[src/rtl/rf_event_arbiter.sv]
// Regfile write-port arbiter: CPU writeback has priority, game events are served round-robin in idle cycles.
// Define EVT_STARVE_GUARD_EN to let an event starved for MAX_WAIT cycles stall the CPU for one cycle.
module rf_event_arbiter #(
  parameter logic [4:0] SHAPE_REG = 5'd1,
  parameter logic [4:0] ROT_REG   = 5'd2,
  parameter logic [4:0] SCORE_REG = 5'd13
`ifdef EVT_STARVE_GUARD_EN
  ,
  parameter logic [3:0] MAX_WAIT  = 4'd8
`endif
) (
  input  logic        clock,
  input  logic        ctrl_reset,
  input  logic        cpu_we,
  input  logic [4:0]  cpu_waddr,
  input  logic [31:0] cpu_wdata,
  input  logic        ev_stop,
  input  logic        ev_clear,
  input  logic        ev_change,
  input  logic        start_over,
  output logic        rf_we,
  output logic [4:0]  rf_waddr,
  output logic [31:0] rf_wdata,
  output logic        cpu_stall,
  output logic [3:0]  shape,
  output logic [31:0] score,
  output logic [3:0]  pending
);

  localparam logic [1:0] SRC_STOP    = 2'd0;
  localparam logic [1:0] SRC_CLEAR   = 2'd1;
  localparam logic [1:0] SRC_CHANGE  = 2'd2;
  localparam logic [1:0] SRC_RESTART = 2'd3;

  logic        stop_prev_q, clear_prev_q, change_prev_q, so_prev_q;
  logic        stop_pend_q, stop_pend_d;
  logic        change_pend_q, change_pend_d;
  logic        restart_pend_q, restart_pend_d;
  logic [3:0]  clear_cnt_q, clear_cnt_d;
  logic [31:0] score_q, score_d;
  logic [1:0]  rot_q, rot_d;
  logic [3:0]  shape_q, shape_d;
  logic [1:0]  ptr_q, ptr_d;
  logic [15:0] lfsr_q, lfsr_d;

  logic        stop_edge, clear_edge, change_edge, restart_edge;
  logic [3:0]  pend_vec;
  logic        any_pend, cpu_win, force_evt, grant_valid;
  logic [1:0]  grant_src;
  logic [3:0]  cand;

  assign stop_edge    = ev_stop & ~stop_prev_q;
  assign clear_edge   = ev_clear & ~clear_prev_q;
  assign change_edge  = ev_change & ~change_prev_q;
  assign restart_edge = start_over & ~so_prev_q;

  assign pend_vec    = {restart_pend_q, change_pend_q, (clear_cnt_q != 4'd0), stop_pend_q};
  assign any_pend    = start_over & (|pend_vec);
  assign cpu_win     = cpu_we & (cpu_waddr != 5'd0);
  assign grant_valid = any_pend & (~cpu_win | force_evt);
  assign cand        = (lfsr_q[3:0] == 4'hF) ? 4'h0 : lfsr_q[3:0];

`ifdef EVT_STARVE_GUARD_EN
  logic [3:0] wait_q, wait_d;

  assign force_evt = cpu_win & any_pend & (wait_q == MAX_WAIT);

  always_comb begin
    wait_d = wait_q;
    if (!any_pend || grant_valid) wait_d = 4'd0;
    else if (cpu_win)             wait_d = wait_q + 4'd1;
  end

  always_ff @(posedge clock or posedge ctrl_reset) begin
    if (ctrl_reset) wait_q <= 4'd0;
    else            wait_q <= wait_d;
  end
`else
  assign force_evt = 1'b0;
`endif

  assign cpu_stall = force_evt & ~ctrl_reset;

  // Scanning from the farthest offset down leaves the nearest pending source after the pointer.
  always_comb begin
    grant_src = ptr_q;
    for (int i = 3; i >= 0; i--) begin
      if (pend_vec[ptr_q + 2'(i)]) grant_src = ptr_q + 2'(i);
    end
  end

  always_comb begin
    rf_we    = 1'b0;
    rf_waddr = 5'd0;
    rf_wdata = 32'd0;
    if (ctrl_reset) begin
      rf_we = 1'b0;
    end else if (cpu_win && !force_evt) begin
      rf_we    = 1'b1;
      rf_waddr = cpu_waddr;
      rf_wdata = cpu_wdata;
    end else if (grant_valid) begin
      rf_we = 1'b1;
      case (grant_src)
        SRC_STOP:   begin rf_waddr = SHAPE_REG; rf_wdata = {28'd0, cand}; end
        SRC_CLEAR:  begin rf_waddr = SCORE_REG; rf_wdata = score_q + 32'd1; end
        SRC_CHANGE: begin rf_waddr = ROT_REG;   rf_wdata = {30'd0, rot_q + 2'd1}; end
        default:    begin rf_waddr = SCORE_REG; rf_wdata = 32'd0; end
      endcase
    end
  end

  always_comb begin
    lfsr_d         = {1'b0, lfsr_q[15:1]} ^ (lfsr_q[0] ? 16'hB400 : 16'h0000);
    stop_pend_d    = stop_pend_q;
    change_pend_d  = change_pend_q;
    restart_pend_d = restart_pend_q;
    clear_cnt_d    = clear_cnt_q;
    score_d        = score_q;
    rot_d          = rot_q;
    shape_d        = shape_q;
    ptr_d          = ptr_q;
    if (grant_valid) begin
      ptr_d = grant_src + 2'd1;
      case (grant_src)
        SRC_STOP:   begin shape_d = cand; rot_d = 2'd0; stop_pend_d = 1'b0; end
        SRC_CLEAR:  begin score_d = score_q + 32'd1; clear_cnt_d = clear_cnt_q - 4'd1; end
        SRC_CHANGE: begin rot_d = rot_q + 2'd1; change_pend_d = 1'b0; end
        default:    begin score_d = 32'd0; restart_pend_d = 1'b0; end
      endcase
    end
    if (cpu_win && !force_evt && cpu_waddr == SCORE_REG) score_d = cpu_wdata;
    // New edges land after the grant retires so a same-cycle edge re-arms its source.
    if (stop_edge)    stop_pend_d    = 1'b1;
    if (change_edge)  change_pend_d  = 1'b1;
    if (restart_edge) restart_pend_d = 1'b1;
    if (clear_edge && clear_cnt_d != 4'hF) clear_cnt_d = clear_cnt_d + 4'd1;
    if (!start_over) begin
      stop_pend_d    = 1'b0;
      change_pend_d  = 1'b0;
      restart_pend_d = 1'b0;
      clear_cnt_d    = 4'd0;
      score_d        = 32'd0;
      rot_d          = 2'd0;
    end
  end

  always_ff @(posedge clock or posedge ctrl_reset) begin
    if (ctrl_reset) begin
      stop_prev_q    <= 1'b0;
      clear_prev_q   <= 1'b0;
      change_prev_q  <= 1'b0;
      so_prev_q      <= 1'b0;
      stop_pend_q    <= 1'b0;
      change_pend_q  <= 1'b0;
      restart_pend_q <= 1'b0;
      clear_cnt_q    <= 4'd0;
      score_q        <= 32'd0;
      rot_q          <= 2'd0;
      shape_q        <= 4'd0;
      ptr_q          <= SRC_STOP;
      lfsr_q         <= 16'hACE1;
    end else begin
      stop_prev_q    <= ev_stop;
      clear_prev_q   <= ev_clear;
      change_prev_q  <= ev_change;
      so_prev_q      <= start_over;
      stop_pend_q    <= stop_pend_d;
      change_pend_q  <= change_pend_d;
      restart_pend_q <= restart_pend_d;
      clear_cnt_q    <= clear_cnt_d;
      score_q        <= score_d;
      rot_q          <= rot_d;
      shape_q        <= shape_d;
      ptr_q          <= ptr_d;
      lfsr_q         <= lfsr_d;
    end
  end

  assign shape   = shape_q;
  assign score   = score_q;
  assign pending = pend_vec;

endmodule

[config.mk]
export PLATFORM = asap7
export DESIGN_NAME = rf_event_arbiter
export DESIGN_NICKNAME = d
export VERILOG_FILES = /design/src/rtl/rf_event_arbiter.sv
export SDC_FILE = /design/constraint.sdc
export NUM_CORES = 1
export LEC_CHECK = 0
export ABC_AREA = 1
export BUFFER_PORTS_ARGS = -buffer_cell BUFx3_ASAP7_75t_R
export CAP_MARGIN = 20
export CORE_ASPECT_RATIO = 0.8
export CORE_UTILIZATION = 51
export CORNER = TC
export CTS_CLUSTER_DIAMETER = 40
export DETAILED_ROUTE_END_ITERATION = 8
export PLACE_DENSITY = 0.79
export SETUP_SLACK_MARGIN = 5.0
export SLEW_MARGIN = 0
export SYNTH_ARGS = -nofsm -noshare
export SYNTH_HDL_FRONTEND = slang
export SYNTH_SLANG_ARGS = --single-unit
[constraint.sdc]
# times in ps, capacitances in fF
create_clock -name clock -period 390 [get_ports clock]
set_clock_uncertainty 5 [all_clocks]
set_input_delay 19.5 -clock clock [delete_from_list [all_inputs] [get_ports clock]]
set_output_delay 19.5 -clock clock [all_outputs]
set_load 0.5 [all_outputs]
==> impl_results.md, run 1 <==
- Status: complete, but fails checks
- Failing checks: negative setup slack
- WHS Path Cells: 4
- Number of distinct library cells after synthesis: 40
- Async set-reset flop share out of synthesis: 1.00
- Maximum vdd drop: 0.00592 V
- Mean post-synth cell area: 0.130 µm²
- Final hold vios: 0
- CP Capture Type: output port
- H-tree depth: 3
- Worst-Skew Late Latency: 68 ps
- Max_cap viols: 0
- Top-count cell post-synth: INVx1
- FF-to-FF End: clear_cnt_q[0]
- Cell Area, Synth: 73.8 µm²
- Fin area: 111 µm²
- Non-filler cells, final: 1023
- Hold_sp: cpu_wdata[10]
- Power density cells: 9500 mW/mm²
- Clk pin slew, worst setup/hold paths: 27 ps
- Startpoint Class: register
- Critical path arrival: 472 ps
- WHS: 2.47 ps
- Syn Inst Count: 568
- Initial DRC count: 148
- CTS tree: built
- Port bufs: 121
- Core area: 141 µm²
- Fillers: 548
- M3 Resource Use GR: 0.275
- Initial DRT Pass Iterations: 4
- GP Congestion: 0.578
- F_max: 2010 MHz
- Die Y-Extent: 12.8 µm
- Largest area contributor in the netlist: DFFASRHQNx1
- Residual DRC: 0
- Routed via count: 7339
- Tot Pwr: 1.05 mW
- WL/cell: 2.27 µm
- M4 Usage GRT: 0.0448
- CP max FO: 3
- Grt peak-use layer: M2
- Vias in the first global route: 6684
- Chip Width: 15.5 µm
- Diodes inserted: 0
- Placed cell count: 880
- Top cell type's share of synthesized area: 0.344
- Worst Path Required: 366 ps
- R2R Setup Slk: -45 ps
- Worst r2r src: ptr_q[0]
- Minimum clock period: 497 ps
- CTS Sinks: 67
- Register area: 25.4 µm²
- Fin. max-slew vios: 0
- Pleak: 108 nW
- Reg2Reg Depth: 18
- RSZ-0062 raised after global routing: yes
- CTS Buf Count: 9
- Most frequent cells after synthesis: INVx1, DFFASRHQNx1, AND2x2
- Top FF cell, synth: DFFASRHQNx1
- Synthesis Warnings: 1
- Initial Util: 0.524
- M2 usage: 0.298
- DIE AREA: 197 µm²
- Final global-route overflow total: 0
- Area Overhead vs Synth: 50.3%
- Clk buf depth: 2
- Row Count: 39
- Setup violators final: 74
- Final wirelength: 2.32 mm
- Worst Max-Slew Pin Slew: 166 ps
- First-pass GRT wire length: 3.40 mm
- Seq cells post-synth: 67
- GRT Resource Usage Total: 0.133
- Slew headroom: 0.482
- Io pins: 123
- Final ANT Viol Nets: 0
- Final #Nets: 984
- HPWL Detailed: 1.44 mm
- Critical path class: reg -> out
- Clk Tree Root Cell: BUFx4
- DR vias/cell: 7.17
- Hold endpoint: score[10]
- Pin count of the biggest net entering global routing: 61
- Dpl cell area: 94.8 µm²
- Share of layout cells above drive strength 1: 0.547
- Register area share after synthesis: 0.344
- Hold WC Path Type: in -> reg
- Multi-input logic area: 44.4 µm²
- Final setup margin: -107 ps
- Tcrit/Tclk final: 1.27
- Synth top area cells: DFFASRHQNx1, AND2x2, XOR2x2
[critical path: stages, from the launching register on]
cell	delay, ps
DFFASRHQNx1	70
NOR2x1	22
NAND2x1	16
NOR2x1	18
NAND2x1	15
NOR2x1	17
NAND2x1	15
NOR2x1	19
BUFx3	22
AND3x2	37
BUFx6f	22
NAND2x1	10
XOR2x2	36
AND3x1	27
AO21x1	19
AND2x2	22
BUFx3	17
[timing repair]
item                                    CTS  global route
hold endpoints to repair                 70            10
setup buffers                            37            14
hold buffers                             65            10
cloned                                    6             0
pin swaps                                66            55
endpoints found under the setup margin   71            77
gates resized for setup                  75            13
[flip-flops by register name (all words and copies together), names as in the netlist]
signal	cells
score	32
lfsr_q	16
clear_cnt_q	4
shape	4
ptr_q	2
rot_q	2
change_pend_q	1
change_prev_q	1
clear_prev_q	1
restart_pend_q	1
so_prev_q	1
stop_pend_q	1
stop_prev_q	1
[kinds of logic after synthesis]
| group | share of synthesized area |
|---|---|
| simple gates | 0.246 |
| buf+inv | 0.0910 |
| other cells | 0.00118 |
| compound gates | 0.266 |
| xor+xnor | 0.0523 |
| flops | 0.344 |
[how the worst max path moves through the flow]
stage | startpoint | slack (ps) | endpoint
floorplan | score[0] | -17 | rf_wdata[24]
global placement | score[0] | -8 | rf_wdata[28]
detailed placement | score[0] | -19 | rf_wdata[28]
CTS | score[0] | -88 | rf_wdata[29]
global route | score[0] | -118 | rf_wdata[16]
finish | score[1] | -107 | rf_wdata[16]
[through the flow]
| step | util | setup slack (ps) | setup TNS, ps |
|---|---|---|---|
| 2_1_floorplan | - | -16.6 | -242 |
| 3_3_place_gp | 0.672 | -8.38 | -166 |
| 3_5_place_dp | 0.672 | -18.9 | -452 |
| 4_1_cts | 0.773 | -87.6 | -3512 |
| 5_1_grt | 0.787 | -118 | -5041 |
| 6_report | 0.787 | -107 | -4227 |
[power breakdown]
group	internal [mW]	total [mW]	switching, mW
Sequential	0.141	0.153	0.0120
Combinational	0.367	0.745	0.378
Clock	0.0630	0.157	0.0939
Total	0.571	1.05	0.484
[cell usage in the layout, fill, tap and decap left out, types with 2 or more instances in the layout]
cell	Yosys	routed
BUFx4f	0	3
OAI21x1	23	23
AOI22x1	11	11
INVx2	7	11
AO22x2	1	16
INVx1	78	72
BUFx6f	1	22
NOR2x2	5	15
DFFASRHQNx1	67	67
AND2x4	3	4
INVx3	1	3
INVx6	0	3
AO22x1	28	13
OR3x1	10	10
AND3x4	0	4
AOI21x1	25	25
AOI211x1	2	2
OR4x1	3	3
AND2x2	51	50
AND4x1	4	4
OAI22x1	8	8
BUFx3	4	223
NAND3x2	1	3
NOR2x1	37	27
NOR3x1	7	6
OA21x2	20	20
TIEHIx1	1	67
NAND3x1	5	4
BUFx12f	1	4
AO21x1	32	31
BUFx4	0	9
AO32x1	16	16
XOR2x2	23	23
AND3x1	16	10
AND3x2	0	2
NAND2x2	2	17
NAND2x1	41	26
BUFx2	27	75
[per-layer routing]
| metal | wire [µm] | vias up |
|---|---|---|
| M2 | 694 | 3830 |
| M7 | 0 | - |
| M1 | - | 2566 |
| M3 | 1170 | 806 |
| M4 | 359 | 135 |
| M5 | 100 | 2 |
| M6 | 0 | 0 |
[area by class of cell]
type                       count  share of cell area
tie                           68              0.0268
clock buffer                  10              0.0101
multi-input combinational    380               0.400
inverter                      87              0.0372
tap                           78              0.0205
sequential                    67               0.229
clock inverter                 6             0.00985
timing repair buffer         327               0.266
No activity file was read; power rests on OpenSTA's default activity.
==> run 2, diff against run 1 <==
--- a/config.mk
+++ b/config.mk
@@ -7,13 +7,13 @@
 export LEC_CHECK = 0
 export ABC_AREA = 1
 export BUFFER_PORTS_ARGS = -buffer_cell BUFx3_ASAP7_75t_R
-export CAP_MARGIN = 20
 export CORE_ASPECT_RATIO = 0.8
-export CORE_UTILIZATION = 51
+export CORE_UTILIZATION = 52
 export CORNER = TC
+export CTS_BUF_LIST = BUFx2_ASAP7_75t_R BUFx4_ASAP7_75t_R BUFx8_ASAP7_75t_R
 export CTS_CLUSTER_DIAMETER = 40
 export DETAILED_ROUTE_END_ITERATION = 8
-export PLACE_DENSITY = 0.79
+export PLACE_DENSITY = 0.8
 export SETUP_SLACK_MARGIN = 5.0
 export SLEW_MARGIN = 0
 export SYNTH_ARGS = -nofsm -noshare
==> impl_results.md, run 2 (synthesized netlist as in run 1, its figures left out) <==
- Share of layout cells above drive strength 1: 0.547
- Area Overhead vs Synth: 50.7%
- Startpoint Class: register
- CP cell instances: NOR2x1 -> NAND2x1 -> NOR2x1 -> NAND2x1 -> NOR2x1 -> NAND2x1 -> NOR2x1 -> BUFx3 -> AND3x4 -> NAND2x2 -> NOR2x2 -> XOR2x2 -> AO22x1 -> AND2x2 -> BUFx3
- Slew headroom: 0.267
- Fin. max-slew vios: 0
- Fillers: 538
- GRT Resource Usage Total: 0.136
- RSZ-0062 raised after global routing: yes
- GP Congestion: 0.580
- F_max: 1970 MHz
- Row Count: 39
- Tcrit/Tclk final: 1.30
- Status: complete, but fails checks
- Pin count of the biggest net entering global routing: 69
- Minimum clock period: 508 ps
- Post-Route Setup TNS: -4756 ps
- Worst Max-Slew Pin Slew: 234 ps
- Wl on M2: 686 µm
- Hold WC Path Type: in -> async
- Max_cap viols: 0
- CP most frequent cell: NOR2x1
- CTS Buf Count: 9
- Chip Width: 15.3 µm
- Port bufs: 121
- Critical path's slowest cell: DFFASRHQNx1
- Failing checks: negative setup slack
- Pleak: 108 nW
- CTS Sinks: 67
- CTS tree: built
- First-pass GRT wire length: 3.35 mm
- Die Y-Extent: 12.7 µm
- Maximum vdd drop: 0.00473 V
- Critical path arrival: 484 ps
- Max reg flops: 32
- Final hold vios: 0
- WL/cell: 2.27 µm
- Final setup margin: -118 ps
- CP Capture Type: output port
- Power density cells: 9400 mW/mm²
- Clk buf depth: 2
- Placed cell count: 877
- Final wirelength: 2.33 mm
- Final global-route overflow total: 0
- Clk pin slew, worst setup/hold paths: 30 ps
- H-tree depth: 3
- Initial Util: 0.528
- Io pins: 123
- M4 WL: 369 µm
- CP peak stage delay: 68 ps
- Worst-Skew Late Latency: 68 ps
- DR vias/cell: 7.18
- Initial DRT Pass Iterations: 4
- Tot Pwr: 1.05 mW
- Most common cell after layout, fill and taps aside: BUFx3
- Initial DRC count: 235
- Diodes inserted: 0
- Routed length on M3: 1.19 mm
- Non-filler cells, final: 1027
- CP max FO: 4
- Routed via count: 7371
- Critical path class: reg -> out
- Worst Path Required: 366 ps
- Vias in the first global route: 6660
- Clk Tree Root Cell: BUFx4
- Commonest non-fill, non-tap cells in the layout: BUFx3, BUFx2, INVx1
- Final #Nets: 988
- Residual DRC: 0
- DIE AREA: 194 µm²
- Final ANT Viol Nets: 0
- HPWL Detailed: 1.38 mm
- Core area: 140 µm²
- Setup violators final: 76
[run 2: area by class of cell]
| class | instances | area (µm²) | area share |
|---|---|---|---|
| clock buffers | 9 | 0.919 | 0.00825 |
| multi-input cells | 379 | 44.3 | 0.398 |
| repair buffers | 332 | 29.8 | 0.268 |
| well taps | 78 | 2.27 | 0.0204 |
| tie cells | 68 | 2.97 | 0.0267 |
| clock inverters | 7 | 1.46 | 0.0131 |
| inverters | 87 | 4.18 | 0.0376 |
| flip-flops and latches | 67 | 25.4 | 0.228 |
[run 2: per-layer routing]
metal / GRT usage / part of all wire
M2: 0.300 / 0.29
M3: 0.283 / 0.51
M4: 0.0457 / 0.16
M5: 0.0336 / 0.034
M6: 0 / 0.00043
M7: 0 / 0.00043
[run 2: final timing paths]
path	to	slack [ps]	from	cells past startpoint
worst max-delay path	rf_wdata[22]	-118	score[1]	15
worst min-delay path	score[0]	2	ctrl_reset	3
worst max register to register	clear_cnt_q[0]	-53	ptr_q[0]	17
worst min register to register	lfsr_q[9]	42	lfsr_q[10]	1
max in group asynchronous	lfsr_q[10]	224	ctrl_reset	4
min in group clock	score[17]	3	cpu_wdata[17]	4
[run 2: power breakdown]
| part | internal (mW) | switching, mW |
|---|---|---|
| registers | 0.141 | 0.0115 |
| logic | 0.362 | 0.379 |
| clock network | 0.0552 | 0.0976 |
| total | 0.558 | 0.488 |
[run 2: what timing repair did]
action,in CTS,in global routing
setup buffers,33,20
hold buffers,77,6
pin swaps,52,48
cloned,5,2
endpoints found under the setup margin,72,77
hold endpoints to repair,48,6
resized for setup,68,31
[run 2: per-stage QoR]
step                setup WS [ps]  hold slack, ps  cell area (µm²)  utilization
finish                       -118            2.16              111        0.796
global route                 -137          -0.191              111        0.796
CTS                         -88.1           0.696              108        0.774
detailed placement          -16.9            19.5             94.3        0.674
global placement            -8.33            19.3             94.3        0.674
floorplan                   -16.6            4.12             77.1            -
[run 2: worst max-delay path: cells and delay by family (launching register included)]
| family | cells | cell delay, ps |
|---|---|---|
| AO/OA/AOI/OAI | 1 | 23 |
| XOR/XNOR | 1 | 39 |
| AND/OR/NAND/NOR | 11 | 236 |
| buffers and inverters | 2 | 44 |
| flip-flops | 1 | 68 |
==> run 3, diff against run 2 <==
--- a/config.mk
+++ b/config.mk
@@ -13,7 +13,9 @@
 export CTS_BUF_LIST = BUFx2_ASAP7_75t_R BUFx4_ASAP7_75t_R BUFx8_ASAP7_75t_R
 export CTS_CLUSTER_DIAMETER = 40
 export DETAILED_ROUTE_END_ITERATION = 8
+export HOLD_SLACK_MARGIN = 12.0
 export PLACE_DENSITY = 0.8
+export RECOVER_POWER = 25
 export SETUP_SLACK_MARGIN = 5.0
 export SLEW_MARGIN = 0
 export SYNTH_ARGS = -nofsm -noshare
==> impl_results.md, run 3 (synthesized netlist as in run 1, its figures left out) <==
- Status: complete, but fails checks
- Failing checks: negative setup slack
- Tcrit/Tclk final: 1.28
- RSZ-0062 raised after global routing: yes
- Final #Nets: 1003
- Slew headroom: 0.387
- DIE AREA: 194 µm²
- Worst r2r src: ptr_q[0]
- Initial DRT Pass Iterations: 4
- Routed via count: 7521
- CP max FO: 7
- Max reg flops: 32
- Minimum clock period: 501 ps
- Residual DRC: 0
- Worst Setup SP: score[0]
- Fillers: 522
- Row Count: 39
- Initial Util: 0.528
- Worst Max-Slew Pin Slew: 196 ps
- Fin util: 0.805
- Hold WC Path Type: in -> reg
- WHS: 15.0 ps
- Fin. max-slew vios: 0
- Clk pin slew, worst setup/hold paths: 30 ps
- GP Congestion: 0.580
- Io pins: 123
- Area Overhead vs Synth: 52.5%
- Power density cells: 9310 mW/mm²
- Diodes inserted: 0
- Port bufs: 121
- CTS Buf Count: 9
- WL/cell: 2.38 µm
- Worst Path Required: 366 ps
- First-pass GRT wire length: 3.39 mm
- Hold_sp: cpu_wdata[28]
- Max_cap viols: 0
- Fin area: 113 µm²
- H-tree depth: 3
- Maximum vdd drop: 0.00509 V
- Final wirelength: 2.48 mm
- Initial DRC count: 192
- CTS Sinks: 67
- GRT Resource Usage Total: 0.136
- Core area: 140 µm²
- Clk buf depth: 2
- Pin count of the biggest net entering global routing: 69
- DR vias/cell: 7.22
- HPWL Detailed: 1.38 mm
- Vias in the first global route: 6790
- Most common cell after layout, fill and taps aside: BUFx3
- Dpl cell area: 94.3 µm²
- Final global-route overflow total: 0
- Setup violators final: 74
- Final setup margin: -111 ps
- Die Y-Extent: 12.7 µm
- F_max: 2000 MHz
- Startpoint Class: register
- Critical path arrival: 476 ps
- Pleak: 110 nW
- Share of layout cells above drive strength 1: 0.556
- CTS tree: built
- CP Capture Type: output port
- Final hold vios: 0
- Final ANT Viol Nets: 0
- Commonest non-fill, non-tap cells in the layout: BUFx3, BUFx2, INVx1
- Critical path class: reg -> out
- Worst-Skew Late Latency: 68 ps
- Clk Tree Root Cell: BUFx4
- Chip Width: 15.3 µm
==> run 3: metrics by stage <==
stage / power, mW / setup TNS [ps] / instances / setup slack [ps]
floorplan: 0.513 / -242 / 634 / -16.6
global placement: 0.674 / -108 / 877 / -8.33
detailed placement: 0.680 / -345 / 877 / -16.9
CTS: 0.981 / -3238 / 1021 / -88.1
global route: 1.07 / -5421 / 1042 / -124
finish: 1.05 / -4714 / 1042 / -111
==> run 3: final cells by class <==
type | count | area (µm²) | area share
clock buffer | 9 | 0.919 | 0.00815
sequential | 67 | 25.4 | 0.225
multi-input combinational | 379 | 44.2 | 0.393
timing repair buffer | 347 | 31.2 | 0.277
clock inverter | 7 | 1.46 | 0.0129
tie | 68 | 2.97 | 0.0264
tap | 78 | 2.27 | 0.0202
inverter | 87 | 4.18 | 0.0371
==> run 3: repair_timing <==
action                                 CTS  global route
pin swaps                               52            54
endpoints found under the hold margin   80             1
hold buffers                            92             1
setup buffers                           33            25
resized for setup                       68            35
setup endpoints to repair               72            78
gates cloned                             5             3
==> run 3: worst paths after layout <==
check	end	cells after the start	slack (ps)
worst max-delay path	rf_wdata[18]	16	-111
worst min-delay path	score[28]	6	15
worst max register to register	clear_cnt_q[0]	18	-54
worst min register to register	lfsr_q[9]	1	42
max in group asynchronous	lfsr_q[10]	4	210
min in group asynchronous	score[11]	3	19
==> run 3: metal layers <==
metal,track usage,vias to the layer above,wire length (µm)
M1,-,2604,-
M2,0.300,3942,715
M3,0.280,831,1270
M4,0.0527,132,399
M5,0.0357,6,85
M6,0,6,2
M7,0.000882,-,8
==> run 3: worst max-delay path: stages (launching register included) <==
cell and delay, ps:
DFFASRHQNx1 67, NOR2x1 22, NAND2x1 20, NOR2x1 20, NAND2x1 21, NOR2x1 19, NAND2x1 21, NOR2x1 19
AND2x4 26, NAND3x2 29, BUFx3 30, NAND2x1 9, AO21x1 30, NOR2x1 13, AO21x1 18, AND2x2 21
BUFx3 17
==> run 3: report_power, final <==
part           switching, mW  internal, mW  leakage [nW]
registers             0.0115         0.141          9.74
clock network         0.0979        0.0552          2.13
logic                  0.386         0.358          98.0
